`src/rtl/prio_enc_pkg.sv`:
```
// Shared constants, index-width helper and arbitration-mode decode for the priority encoder.
// Latency: none (package only).
// Backpressure: not applicable.
package prio_enc_pkg;

    // Default number of request lines.
    localparam int DEF_N = 8;

    // Index width for n request lines; never less than one bit.
    function automatic int idx_w(input int n);
        return (n <= 2) ? 1 : $clog2(n);
    endfunction

    // Decode of the rr_en pin.
    typedef enum logic {
        ARB_FIXED = 1'b0,
        ARB_RR    = 1'b1
    } arb_mode_t;

endpackage

```
`src/rtl/prio_pick.sv`:
```
// Combinational selector: highest set bit (fixed) or first set bit at/after ptr with wrap (round-robin).
// Latency: purely combinational.
// Backpressure: none; the caller decides whether the pick is used.
module prio_pick
    import prio_enc_pkg::*;
#(
    parameter  int N = DEF_N,
    localparam int W = idx_w(N)
) (
    input  logic [N-1:0] vec,
    input  logic [W-1:0] ptr,
    input  arb_mode_t    mode,
    output logic [W-1:0] idx,
    output logic         found
);

    logic [N-1:0]   hi_mask;
    logic [2*N-1:0] dbl;
    logic [W-1:0]   fix_idx;
    logic [W-1:0]   rr_idx;

    // Mask of bit positions at or above the round-robin pointer.
    always_comb begin
        hi_mask = '0;
        for (int i = 0; i < N; i++) begin
            hi_mask[i] = (i >= int'(ptr));
        end
    end

    // Lower half holds the preferred bits (>= ptr); upper half is the full vector
    // and supplies the wrapped-around candidates below ptr.
    assign dbl = {vec, vec & hi_mask};

    // Fixed priority: highest set index wins, so later iterations override.
    always_comb begin
        fix_idx = '0;
        for (int i = 0; i < N; i++) begin
            if (vec[i]) begin
                fix_idx = W'(i);
            end
        end
    end

    // Round-robin: lowest set bit of the double-width vector, folded back into 0..N-1.
    always_comb begin
        rr_idx = '0;
        for (int j = 2*N-1; j >= 0; j--) begin
            if (dbl[j]) begin
                rr_idx = (j >= N) ? W'(j - N) : W'(j);
            end
        end
    end

    assign found = |vec;
    assign idx   = (mode == ARB_RR) ? rr_idx : fix_idx;

endmodule

```
`src/rtl/prio_encoder_q.sv`:
```
// Registered N-to-log2(N) priority encoder with sticky request capture and valid/ready output.
// Latency: request sampled at edge E is pending after E; earliest out_valid after E+1; one issue per cycle.
// Backpressure: with out_valid=1 and out_ready=0 the output holds and new requests keep accumulating in pending.
module prio_encoder_q
    import prio_enc_pkg::*;
#(
    parameter  int N       = DEF_N,
    parameter  int RST_PTR = 0,
    localparam int W       = idx_w(N)
) (
    input  logic         clk,
    input  logic         rst,
    input  logic [N-1:0] req_in,
    input  logic         rr_en,
    input  logic         flush,
    output logic [W-1:0] out_idx,
    output logic         out_valid,
    input  logic         out_ready,
    output logic [N-1:0] pending,
    output logic         none_pending
);

    logic [W-1:0] ptr;
    logic [W-1:0] pick_idx;
    logic         pick_found;
    logic         free;
    logic         issue;
    logic [W-1:0] ptr_nxt;
    logic [N-1:0] issue_clr;
    logic [N-1:0] pending_nxt;

    prio_pick #(
        .N (N)
    ) u_pick (
        .vec   (pending),
        .ptr   (ptr),
        .mode  (arb_mode_t'(rr_en)),
        .idx   (pick_idx),
        .found (pick_found)
    );

    // Output slot can take a new index when empty or being drained this edge.
    assign free  = ~out_valid | out_ready;
    // Flush suppresses issue even if the slot is free.
    assign issue = free & pick_found & ~flush;

    // Wrap against N-1 so non-power-of-two N never produces an out-of-range pointer.
    assign ptr_nxt = (pick_idx == W'(N - 1)) ? '0 : pick_idx + W'(1);

    // One-hot clear of the issued bit.
    always_comb begin
        issue_clr = '0;
        for (int i = 0; i < N; i++) begin
            issue_clr[i] = issue && (pick_idx == W'(i));
        end
    end

    // Set wins over clear; flush keeps only requests presented in the flush cycle.
    assign pending_nxt = flush ? req_in : ((pending & ~issue_clr) | req_in);

    assign none_pending = (pending == '0) & ~out_valid;

    // Sticky pending requests.
    always_ff @(posedge clk or posedge rst) begin
        if (rst) begin
            pending <= '0;
        end else begin
            pending <= pending_nxt;
        end
    end

    // Output slot valid: cleared by flush, refilled (or emptied) whenever free.
    always_ff @(posedge clk or posedge rst) begin
        if (rst) begin
            out_valid <= 1'b0;
        end else if (flush) begin
            out_valid <= 1'b0;
        end else if (free) begin
            out_valid <= pick_found;
        end
    end

    // Issued index and round-robin pointer move only on issue, never on accept.
    always_ff @(posedge clk or posedge rst) begin
        if (rst) begin
            out_idx <= '0;
            ptr     <= W'(RST_PTR);
        end else if (issue) begin
            out_idx <= pick_idx;
            ptr     <= ptr_nxt;
        end
    end

endmodule
```
`config.mk`:
```
export PLATFORM = ihp-sg13g2
export DESIGN_NAME = prio_encoder_q
export DESIGN_NICKNAME = d
export VERILOG_FILES = /design/src/rtl/prio_enc_pkg.sv /design/src/rtl/prio_pick.sv /design/src/rtl/prio_encoder_q.sv
export SDC_FILE = /design/constraint.sdc
export NUM_CORES = 1
export LEC_CHECK = 0
export BUFFER_PORTS_ARGS = -buffer_cell sg13g2_buf_2
export CORE_AREA = 18 18 81 84
export CTS_BUF_LIST = sg13g2_buf_4 sg13g2_buf_8
export CTS_CLUSTER_DIAMETER = 60
export DETAILED_ROUTE_END_ITERATION = 8
export DIE_AREA = 0 0 99 102
export PLACE_DENSITY = 0.72
export SYNTH_ARGS = -nofsm -noshare
export SYNTH_HDL_FRONTEND = slang
export SYNTH_HIERARCHICAL = 1
export SYNTH_SLANG_ARGS = --single-unit
```
`constraint.sdc`:
```
create_clock -name clk -period 2.24 [get_ports clk]
set_input_delay 0.224 -clock clk [delete_from_list [all_inputs] [get_ports clk]]
set_output_delay 0.224 -clock clk [all_outputs]
set_load 0.005 [all_outputs]
```
Yosys cells after proc, flatten, opt, wreduce, memory -nomap -nowiden
Cells that the tools add are included.
{"block": "word_totals", "regBits": 15, "wordCells": 69, "input_bits": 13}
{"block": "classes", "muxes": 28, "reduce_logical": 12, "n_eq_ne": 7, "bitwise": 10, "n_addsub": 1, "n_lt_le_gt_ge": 7}
{"operator": "$mux W3", "n": 22}
{"operator": "$and A8 B8 Y8", "n": 2}
{"operator": "$eq A3 B3 Y1 const B", "n": 4}
{"operator": "$ge A3 B3 Y1 const A", "n": 3}
{"operator": "$logic_and A1 B1 Y1", "n": 8}
{"operator": "$logic_not A8 Y1", "n": 1}
{"operator": "$mux W8", "n": 1}
{"operator": "$not A8 Y8", "n": 1}
{"operator": "$or A8 B8 Y8", "n": 1}
{"operator": "$reduce_or A8 Y1", "n": 1}
{"operator": "$eq A3 B2 Y1 const B", "n": 2}
{"operator": "$ge A1 B3 Y1 const A", "n": 2}
{"operator": "$ge A2 B3 Y1 const A", "n": 2}
{"operator": "$mux W2", "n": 2}
{"operator": "$add A3 B1 Y3 const B", "n": 1}
{"operator": "$and A1 B1 Y1", "n": 3}
{"operator": "$eq A3 B1 Y1 const B", "n": 1}
{"operator": "$logic_not A3 Y1", "n": 1}
{"operator": "$mux W1", "n": 3}
{"operator": "$not A1 Y1", "n": 2}
{"operator": "$reduce_bool A2 Y1", "n": 1}
{"operator": "$or A1 B1 Y1", "n": 1}

Depth between registers and ports, before layout
Gate-level depths: netlist of the first run.
{"block": "depth", "ltp_word": 23, "mapped_depth": 9, "ltp_nobuf": 8}

By module
Netlist of the first run, hierarchy kept.
{"module": "prio_encoder_q", "area_each_um2": 1273.7, "cells_each": 73, "n_inst": 1, "seq_area_each_um2": 734.8}
{"module": "prio_pick", "area_each_um2": 609.6, "cells_each": 62, "n_inst": 1, "seq_area_each_um2": 0.0}

Worst setup path before layout of the first run
No wires, ideal clock.
{"block": "synth_path", "kind": "flip-flop to flip-flop", "from": "register pending[5]", "to": "register ptr[2]", "stages_incl_launch_ff": 9, "path_buffers": 0, "arrival_time_ns": 1.145, "path_slack_ns": 0.973, "t_required_ns": 2.118, "path_cell_list": "dfrbpq_1 nor2_1 a21oi_1 o21ai_1 a21oi_1 o21ai_1 nand2_1 xnor2_1 mux2_1"}
{"block": "synth_via", "elab_chain_cells": 17}
{"element": "start, declared", "line": "prio_encoder_q.sv:19", "rtl": "output logic [N-1:0] pending,"}
{"element": "start signal, assigned", "line": "prio_encoder_q.sv:68", "rtl": "pending <= pending_nxt;"}
{"element": "$mux W3 (14 in series)", "line": "prio_pick.sv:48", "rtl": "if (dbl[j]) begin"}
{"element": "$mux W3 *", "line": "prio_pick.sv:55", "rtl": "assign idx = (mode == ARB_RR) ? rr_idx : fix_idx;"}
{"element": "net pick_idx[1]", "line": "prio_encoder_q.sv:24", "rtl": "logic [W-1:0] pick_idx;"}
{"element": "$add A3 B1 Y3 / $eq A3 B3 Y1 (equally long branches)", "line": "prio_encoder_q.sv:48", "rtl": "assign ptr_nxt = (pick_idx == W'(N - 1)) ? '0 : pick_idx + W'(1);"}
{"element": "$mux W3 *", "line": "prio_encoder_q.sv:48"}
{"element": "end signal, assigned", "line": "prio_encoder_q.sv:87", "rtl": "ptr <= W'(RST_PTR);"}
{"element": "end signal, assigned", "line": "prio_encoder_q.sv:90", "rtl": "ptr <= ptr_nxt;"}
{"element": "end, declared", "line": "prio_encoder_q.sv:23", "rtl": "logic [W-1:0] ptr;"}
Mark *: on every way through the listed nets, which the timed path passes. The rest lies on a longest branch.
A chain may end at the register's enable or synchronous reset.

Worst setup path after layout of the first run
Ends and elaborated chain as after synthesis.

==> results of run 1 <==
## cells in the final DEF, fill, tap and decap left out
cell type,Yosys,layout
buf_1,0,6
and2_1,1,1
or2_1,7,7
buf_2,0,25
a221oi_1,2,2
nor4_1,8,8
nor2b_1,2,2
nor3_1,2,2
nand2b_1,5,5
nand2b_2,3,3
xnor2_1,1,1
buf_4,0,5
mux2_1,4,4
nor2b_2,1,1
a22oi_1,1,1
o21ai_1,16,16
nor2_2,1,1
a21oi_1,12,12
nand2_1,14,14
a21o_1,5,5
inv_1,15,16
xor2_1,1,1
nand3_1,3,3
nor2_1,14,14
dfrbpq_1,15,15
## final timing paths
| path | start | to | slack, ns | cells past startpoint |
|---|---|---|---|---|
| worst min register to register | out_idx[0] | out_idx[0] | 0.32 | 1 |
| max in group asynchronous | rst | pending[4] | 1.53 | 3 |
| min in group asynchronous | rst | pending[0] | 0.41 | 2 |
| worst max-delay path | pending[5] | ptr[2] | 0.64 | 8 |
| worst max register to register | pending[5] | ptr[2] | 0.64 | 8 |
| worst min-delay path | flush | out_valid | 0.16 | 2 |
## where the power goes
| part | switching [mW] | internal (mW) |
|---|---|---|
| registers | 0.0406 | 0.426 |
| logic | 0.149 | 0.133 |
| clock network | 0.0682 | 0.0831 |
| total | 0.258 | 0.642 |
## metal layers
layer	up-vias	GRT usage, %	part of all wire, %
Metal1	540	-	-
Metal2	492	15.7	49
Metal3	44	9.59	45
Metal4	0	0	6.2
Metal5	-	0	0
## through the flow
step	std cells	setup slack, ns	util [%]
finish	170	0.641	53.9
floorplan	135	0.973	-
detailed placement	164	0.705	52.0
global route	170	0.514	53.9
global placement	164	0.675	52.0
CTS	170	0.676	53.9
## final cells by class
cell class	count	share of cell area [%]
Timing Repair Buffer	31	12.5
Inverter	15	3.78
Clock inverter	1	0.252
Sequential cell	15	34.0
Clock buffer	5	3.36
Multi-Input combinational cell	103	46.1
## sequential cells by signal, indices dropped and copies added (netlist names)
signal and count:
pending 8, out_idx 3, ptr 3, out_valid 1
## logic make-up (layout without fill, tap and decap cells)
group	Yosys count	in the layout	share of synthesized area (%)
AO/OA/AOI/OAI	36	36	19.0
multiplexers	4	4	3.85
flip-flops	15	15	39.0
AND/OR/NAND/NOR	61	61	28.6
XOR/XNOR	2	2	1.54
buffers and inverters	17	52	8.00
==> run summary, run 1 <==
run status: completed
maximum clock frequency: 0.625 GHz
die width: 99 µm
mapped cell area: 1880 µm²
Metal2 Routed Length: 2030 µm
diode count: 0
DIE HEIGHT: 102 µm
crit-path cells: nor2_1, a21oi_1, o21ai_1, a21oi_1, o21ai_1, nand2_1, xnor2_1, mux2_1
FF+latch count, synth: 15
H-Tree Level Count: 2
Max Fanout on Critical Path: 8
critical path required time: 2.31 ns
worst-case clock buffer depth: 2
fin crit period: 1.60 ns
Overflow after GRT: 0
Post-Layout Inst Area: 2160 µm²
clock sinks: 15
hpwl dp: 3210 µm
crit end category: flop
clock tree root buffer cell: buf_4
routability cong.: 0.489
largest net degree at the start of global routing: 9
Final Hold Vio Count: 0
post_cts resized: 0
worst vdd ir: 3040 µV
# setup viols final: 0
port bufs: 25
Cells after Synth: 135
number of global-route vias before repair: 972
number of buffers created by CTS: 5
setup TNS: 0 ns
# DRC: 0
Synth top area share: 39.0%
RSZ-0062 raised after global routing: no
fin crit share: 71.4%
# nets final: 184
synth-to-layout area growth: 14.8%
max-fanout violation count: 0
Fin Hold WS: 0.165 ns
Seq/Total Area, Yosys: 39.0%
Cell variety after synth: 24
Wirelength per Cell: 24.4 µm
Post-Place Cell Area: 2080 µm²
Ys Warns: 4
Synth top cells by count: 16 x o21ai_1, 15 x dfrbpq_1, 15 x inv_1
Tot GR Track Use: 6.16%
path type of the worst setup path: flop to flop
std cell rows: 17
worst skew pair latency: 0.19 ns
count leader, synth: o21ai_1
IO Pins: 26
DR WL Metal4: 256 µm
buffers and inverters on the worst path: 0
fin. max-slew vios: 0
clk_skew: 0.00729 ns
CTS tree: built
Worst slew margin: 86.3%
area of the multi-input gates: 998 µm²
Post-Route WL: 4150 µm
Max Cap Viol: 0
initial antenna violation count: 0
cts hold-fix bufs: 0
full die area: 10100 µm²
Starting Density: 47.0%
Hold WC Path Type: primary input to flop
first-pass GRT wire length: 6600 µm
leak pwr: 123 nW
clk slew on worst S/H paths: 0.04 ns
Tap Count: 0
antenna viol nets, final: 0
Fillers: 251
CP top delay family: compound AO/OA/AOI/OAI gates
net count after synthesis: 148
Metal3 WL: 1870 µm
routed vias/inst: 6.33
Critical Path AT: 1.67 ns
Main synth FF type: dfrbpq_1
Area contributors post-synth: dfrbpq_1 39%, o21ai_1 7.7%, a21oi_1 5.8%, nand2_1 5.4%, nor2_1 5.4%
Tot Pwr: 0.900 mW
startpoint types: flop
DR iter-0 viols: 130
Largest stage delay, worst path: 0.30 ns
register area: 735 µm²
Critical Path Slowest Stage Cell: o21ai_1
Via Count: 1076
Yosys top cell by area: dfrbpq_1
post-CTS setup buffers: 0
Pwr Density: 416 nW/µm²
router iterations before antenna repair: 4
share of layout cells above drive strength 1: 20.6%
Avg Cell Area, Syn: 14.0 µm²
Slew @ Worst Pin: 0.344 ns
area of the core: 4010 µm²
Note: power is estimated with default switching activity, not from simulation.
==> run 2: changes to the inputs <==
Clock period 2.24 ns to 1.7 ns, I/O delays scaled along.
==> run summary, run 2 (same netlist as run 1, synthesis figures left out) <==
run status: completed (unchanged)
clock share of power: 16.0% (was 16.8%)
max-fanout violation count: 0 (unchanged)
max reg flops: 8 (unchanged)
synth-to-layout area growth: 16.5% (was 14.8%)
routability cong.: 0.496 (was 0.489)
diode count: 0 (unchanged)
Metal3 WL: 1800 µm (was 1870 µm)
# nets final: 188 (was 184)
clk slew on worst S/H paths: 0.04 ns (about the same)
Pwr Density: 543 nW/µm² (was 416 nW/µm²)
antenna viol nets, final: 0 (unchanged)
hpwl dp: 3090 µm (was 3210 µm)
Overflow after GRT: 0 (unchanged)
P_sw: 0.334 mW (was 0.258 mW)
H-Tree Level Count: 2 (unchanged)
Critical Path AT: 1.55 ns (was 1.67 ns)
leak pwr: 124 nW (was 123 nW)
Top reg by flops: pending (unchanged)
router iterations before antenna repair: 4 (unchanged)
setup TNS: 0 ns (unchanged)
Hold WC Path Type: primary input to flop (unchanged)
number of global-route vias before repair: 1080 (was 972)
RSZ-0062 raised after global routing: no (unchanged)
post_cts resized: 0 (unchanged)
worst skew pair latency: 0.18 ns (was 0.19 ns)
Max Fanout on Critical Path: 8 (unchanged)
Sw Ratio: 28.0% (was 28.7%)
clock sinks: 15 (unchanged)
initial antenna violation count: 0 (unchanged)
share of layout cells above drive strength 1: 20.7% (was 20.6%)
worst vdd ir: 3000 µV (was 3040 µV)
Worst Slack Setup Final: 0.206 ns (was 0.641 ns)
Metal2 Routed Length: 1980 µm (was 2030 µm)
DP Worst Slack: 0.175 ns (was 0.705 ns)
DR WL Metal4: 252 µm (was 256 µm)
fin. max-slew vios: 0 (unchanged)
startpoint types: flop (unchanged)
die width: 99 µm (unchanged)
Wirelength per Cell: 23.2 µm (was 24.4 µm)
critical path required time: 1.76 ns (was 2.31 ns)
clk_skew: 0.00364 ns (was 0.00729 ns)
worst-case clock buffer depth: 2 (unchanged)
worst reg2reg setup slack: 0.21 ns (was 0.64 ns)
DR iter-0 viols: 139 (was 130)
DIE HEIGHT: 102 µm (unchanged)
number of buffers created by CTS: 5 (unchanged)
proportion of power drawn by combinational gates: 31.3% (about the same)
Final Hold Vio Count: 0 (unchanged)
Via Count: 1104 (was 1076)
clock tree root buffer cell: buf_4 (unchanged)
Internal: 0.856 mW (was 0.642 mW)
crit end category: flop (unchanged)
largest net degree at the start of global routing: 9 (unchanged)
std cell rows: 17 (unchanged)
fin crit share: 87.9% (was 71.4%)
area of the core: 4010 µm² (unchanged)
full die area: 10100 µm² (unchanged)
final core area utilization: 54.7% (was 53.9%)
Tap Count: 0 (unchanged)
# DRC: 0 (unchanged)
routed vias/inst: 6.34 (was 6.33)
fin crit period: 1.49 ns (was 1.60 ns)
path type of the worst setup path: flop to flop (unchanged)
most frequent cells in the layout: 26 x buf_2, 16 x inv_1, 16 x o21ai_1 (was 25 x buf_2, 16 x inv_1, 16 x o21ai_1)
Slew @ Worst Pin: 0.227 ns (was 0.344 ns)
port bufs: 25 (unchanged)
maximum clock frequency: 0.670 GHz (was 0.625 GHz)
most common cell after layout, fill and taps aside: buf_2 (unchanged)
Post-Route WL: 4030 µm (was 4150 µm)
IO Pins: 26 (unchanged)
Tot GR Track Use: 6.02% (was 6.16%)
Worst slew margin: 90.9% (was 86.3%)
Reg power frac: 52.8% (was 51.9%)
Largest regs: pending: 8 flops, out_idx: 3 flops, ptr: 3 flops (unchanged)
Max Cap Viol: 0 (unchanged)
Starting Density: 47.0% (unchanged)
CTS tree: built (unchanged)
first-pass GRT wire length: 6570 µm (was 6600 µm)
# setup viols final: 0 (unchanged)
[run 2: cell count changes in the layout (fill, tap and decap cells not counted)]
cell / change
buf_2: +1
buf_1: +3
[run 2: critical path, cell delays in order, from the launching register on]
cell and delay [ns]:
dfrbpq_1 0.28, inv_1 0.06, a21oi_1 0.12, o21ai_1 0.09
a221oi_1 0.14, o21ai_1 0.16, buf_1 0.13, nand2b_1 0.12
nor4_1 0.18, o21ai_1 0.09
[run 2: final timing paths]
kind                            start  cells after the start          to
max                        pending[4]                      9  pending[6]
min                             flush                      2   out_valid
max reg2reg                pending[4]                      9  pending[6]
min reg2reg                out_idx[0]                      1  out_idx[0]
max in group asynchronous         rst                      3  pending[6]
min in group asynchronous         rst                      2   out_valid
[run 2: power by group through the flow]
stage,Clock [mW],Sequential (mW),Combinational (mW)
after floorplan,0,0.608,0.326
after global placement,0,0.628,0.352
after detailed placement,0,0.631,0.354
after CTS,0.196,0.628,0.356
after global routing,0.216,0.639,0.412
final,0.190,0.628,0.372
[run 2: area by class of cell]
cell class	count	area [µm²]
Clock buffer	5	72.6
Fill cell	235	1820
Clock inverter	1	5.44
Multi-Input combinational cell	103	998
Inverter	15	81.6
Sequential cell	15	735
Timing Repair Buffer	35	301
[run 2: through the flow]
stage | total power, mW | std cells | area (µm²) | hold slack (ns)
finish | 1.19 | 174 | 2190 | 0.110
global route | 1.27 | 174 | 2190 | 0.0996
CTS | 1.18 | 171 | 2170 | 0.104
detailed placement | 0.986 | 165 | 2090 | 0.302
global placement | 0.980 | 165 | 2090 | 0.301
floorplan | 0.934 | 135 | 1880 | 0.226
[run 2: layer usage]
metal,vias up,global-route usage (%),share of wire [%]
Metal5,-,0,0
Metal1,553,-,-
Metal2,504,14.8,49
Metal4,0,0.329,6.3
Metal3,47,9.48,45
[run 2: what timing repair did]
item                                    CTS  global route
hold endpoints to repair                  0             0
setup buffers                             0             3
endpoints found under the setup margin    0             4
hold buffers                              0             0
==> run 3: changes to the inputs <==
Settings changed: REMOVE_ABC_BUFFERS set to 1, SKIP_LAST_GASP set to 1.
==> run summary, run 3 (same netlist as run 1, synthesis figures left out) <==
clk slew on worst S/H paths: 0.04 ns (about the same)
DP Worst Slack: 0.179 ns (was 0.175 ns)
Metal3 WL: 1750 µm (was 1800 µm)
Tot GR Track Use: 6.15% (was 6.02%)
routed vias/inst: 6.25 (was 6.34)
FF-to-FF path depth: 9 (unchanged)
router iterations before antenna repair: 4 (unchanged)
number of buffers created by CTS: 5 (unchanged)
fin. max-slew vios: 0 (unchanged)
synth-to-layout area growth: 15.7% (was 16.5%)
full die area: 10100 µm² (unchanged)
Max Fanout on Critical Path: 6 (was 8)
Tot Pwr: 1.19 mW (about the same)
initial antenna violation count: 0 (unchanged)
clock tree root buffer cell: buf_4 (unchanged)
Sw Ratio: 28.3% (was 28.0%)
number of global-route vias before repair: 1036 (was 1080)
Top reg by flops: pending (unchanged)
proportion of power drawn by combinational gates: 31.5% (was 31.3%)
maximum clock frequency: 0.676 GHz (was 0.670 GHz)
CP most frequent cell: o21ai_1 (unchanged)
worst-case clock buffer depth: 2 (unchanged)
Starting Density: 47.0% (unchanged)
# DRC: 0 (unchanged)
Final Hold Vio Count: 0 (unchanged)
Largest stage delay, worst path: 0.24 ns (was 0.28 ns)
R2R Path End: out_idx[0] (was pending[6])
Post-Route WL: 4010 µm (was 4030 µm)
number of cells on the critical path: 9 (unchanged)
clock sinks: 15 (unchanged)
routability cong.: 0.498 (was 0.496)
# nets final: 186 (was 188)
final core area utilization: 54.3% (was 54.7%)
worst skew pair latency: 0.19 ns (was 0.18 ns)
P_sw: 0.337 mW (was 0.334 mW)
Tap Count: 0 (unchanged)
Worst slew margin: 89.8% (was 90.9%)
leak pwr: 124 nW (about the same)
hpwl dp: 3220 µm (was 3090 µm)
first-pass GRT wire length: 6600 µm (was 6570 µm)
largest net degree at the start of global routing: 9 (unchanged)
DR WL Metal4: 233 µm (was 252 µm)
share of layout cells above drive strength 1: 20.9% (was 20.7%)
# setup viols final: 0 (unchanged)
DIE HEIGHT: 102 µm (unchanged)
most frequent cells in the layout: 26 x buf_2, 16 x inv_1, 16 x o21ai_1 (unchanged)
antenna viol nets, final: 0 (unchanged)
port bufs: 25 (unchanged)
DR iter-0 viols: 150 (was 139)
crit-path cells: buf_2, nor2b_1, o21ai_1, nand3_1, a221oi_1, o21ai_1, inv_1, nor3_1, a21o_1 (was inv_1, a21oi_1, o21ai_1, a221oi_1, o21ai_1, buf_1, nand2b_1, nor4_1, o21ai_1)
hold-critical path depth: 2 (unchanged)
Critical Path Slowest Stage Cell: o21ai_1 (was dfrbpq_1)
most common cell after layout, fill and taps aside: buf_2 (unchanged)
fin crit share: 87.0% (was 87.9%)
cts hold-fix bufs: 0 (unchanged)
die width: 99 µm (unchanged)
Pwr Density: 546 nW/µm² (was 543 nW/µm²)
critical path required time: 1.77 ns (was 1.76 ns)
crit end category: flop (unchanged)
Metal2 Routed Length: 2030 µm (was 1980 µm)
fin crit period: 1.48 ns (was 1.49 ns)
Hold WC Path Type: primary input to flop (unchanged)
diode count: 0 (unchanged)
Worst Slack Setup Final: 0.222 ns (was 0.206 ns)
area of the core: 4010 µm² (unchanged)
post-placement cell count: 165 (unchanged)
run status: completed (unchanged)
Internal: 0.853 mW (was 0.856 mW)
worst vdd ir: 3040 µV (was 3000 µV)
max reg flops: 8 (unchanged)
worst reg2reg setup slack: 0.22 ns (was 0.21 ns)
Reg power frac: 52.0% (was 52.8%)
H-Tree Level Count: 2 (unchanged)
CP top delay family: compound AO/OA/AOI/OAI gates (unchanged)
Wirelength per Cell: 23.3 µm (was 23.2 µm)
Slew @ Worst Pin: 0.257 ns (was 0.227 ns)
CTS tree: built (unchanged)
max-fanout violation count: 0 (unchanged)
clock share of power: 16.5% (was 16.0%)
Max Cap Viol: 0 (unchanged)
worst r2r src: ptr[2] (was pending[4])
Post-Layout Cell Count: 172 (was 174)
setup TNS: 0 ns (unchanged)
Overflow after GRT: 0 (unchanged)
Hold Startpoint: flush (unchanged)
std cell rows: 17 (unchanged)
RSZ-0062 raised after global routing: no (unchanged)
buffers and inverters on the worst path: 2 (unchanged)
Critical Path AT: 1.55 ns (about the same)
Largest regs: pending: 8 flops, out_idx: 3 flops, ptr: 3 flops (unchanged)
clk_skew: 0.00642 ns (was 0.00364 ns)
path type of the worst setup path: flop to flop (unchanged)
startpoint types: flop (unchanged)
Via Count: 1075 (was 1104)
Endpoint, Worst Hold: out_valid (unchanged)
IO Pins: 26 (unchanged)
run 3: changes by cell type in the layout (fill, tap and decap cells not counted):
cell   delta
buf_1     -2
run 3: layer usage:
layer / part of all wire, % / global-route usage (%)
Metal2: 50 / 16.0
Metal3: 44 / 9.29
Metal4: 5.8 / 0
Metal5: 0 / 0
run 3: per-stage QoR:
| stage | hold WS (ns) | instance area [µm²] |
|---|---|---|
| final | 0.110 | 2180 |
| after global routing | 0.107 | 2180 |
| after CTS | 0.107 | 2170 |
| after detailed placement | 0.304 | 2090 |
| after global placement | 0.302 | 2090 |
| after floorplan | 0.226 | 1810 |
run 3: worst max path at each step:
stage / end / slack [ns] / start
global route: pending[5] / 0.03 / ptr[2]
CTS: out_idx[0] / 0.16 / ptr[2]
global placement: pending[0] / 0.25 / ptr[2]
floorplan: ptr[2] / 0.43 / pending[5]
detailed placement: out_idx[0] / 0.18 / ptr[2]
finish: out_idx[0] / 0.22 / ptr[2]
run 3: timing repair:
action	in CTS	in global routing
setup buffers	0	1
gates resized for setup	0	0
endpoints found under the setup margin	0	3
run 3: final cells by class:
type	count	area, µm²
flip-flops and latches	15	735
multi-input cells	103	998
clock buffers	5	72.6
inverters	15	81.6
repair buffers	33	287
fillers	238	1830
clock inverters	1	5.44
run 3: power by group through the flow:
| stage | Sequential (mW) | Combinational (mW) | Clock, mW |
|---|---|---|---|
| 4_1_cts | 0.619 | 0.370 | 0.198 |
| 2_1_floorplan | 0.620 | 0.238 | 0 |
| 3_5_place_dp | 0.623 | 0.368 | 0 |
| 6_report | 0.619 | 0.375 | 0.196 |
| 5_1_grt | 0.629 | 0.422 | 0.217 |
| 3_3_place_gp | 0.621 | 0.361 | 0 |
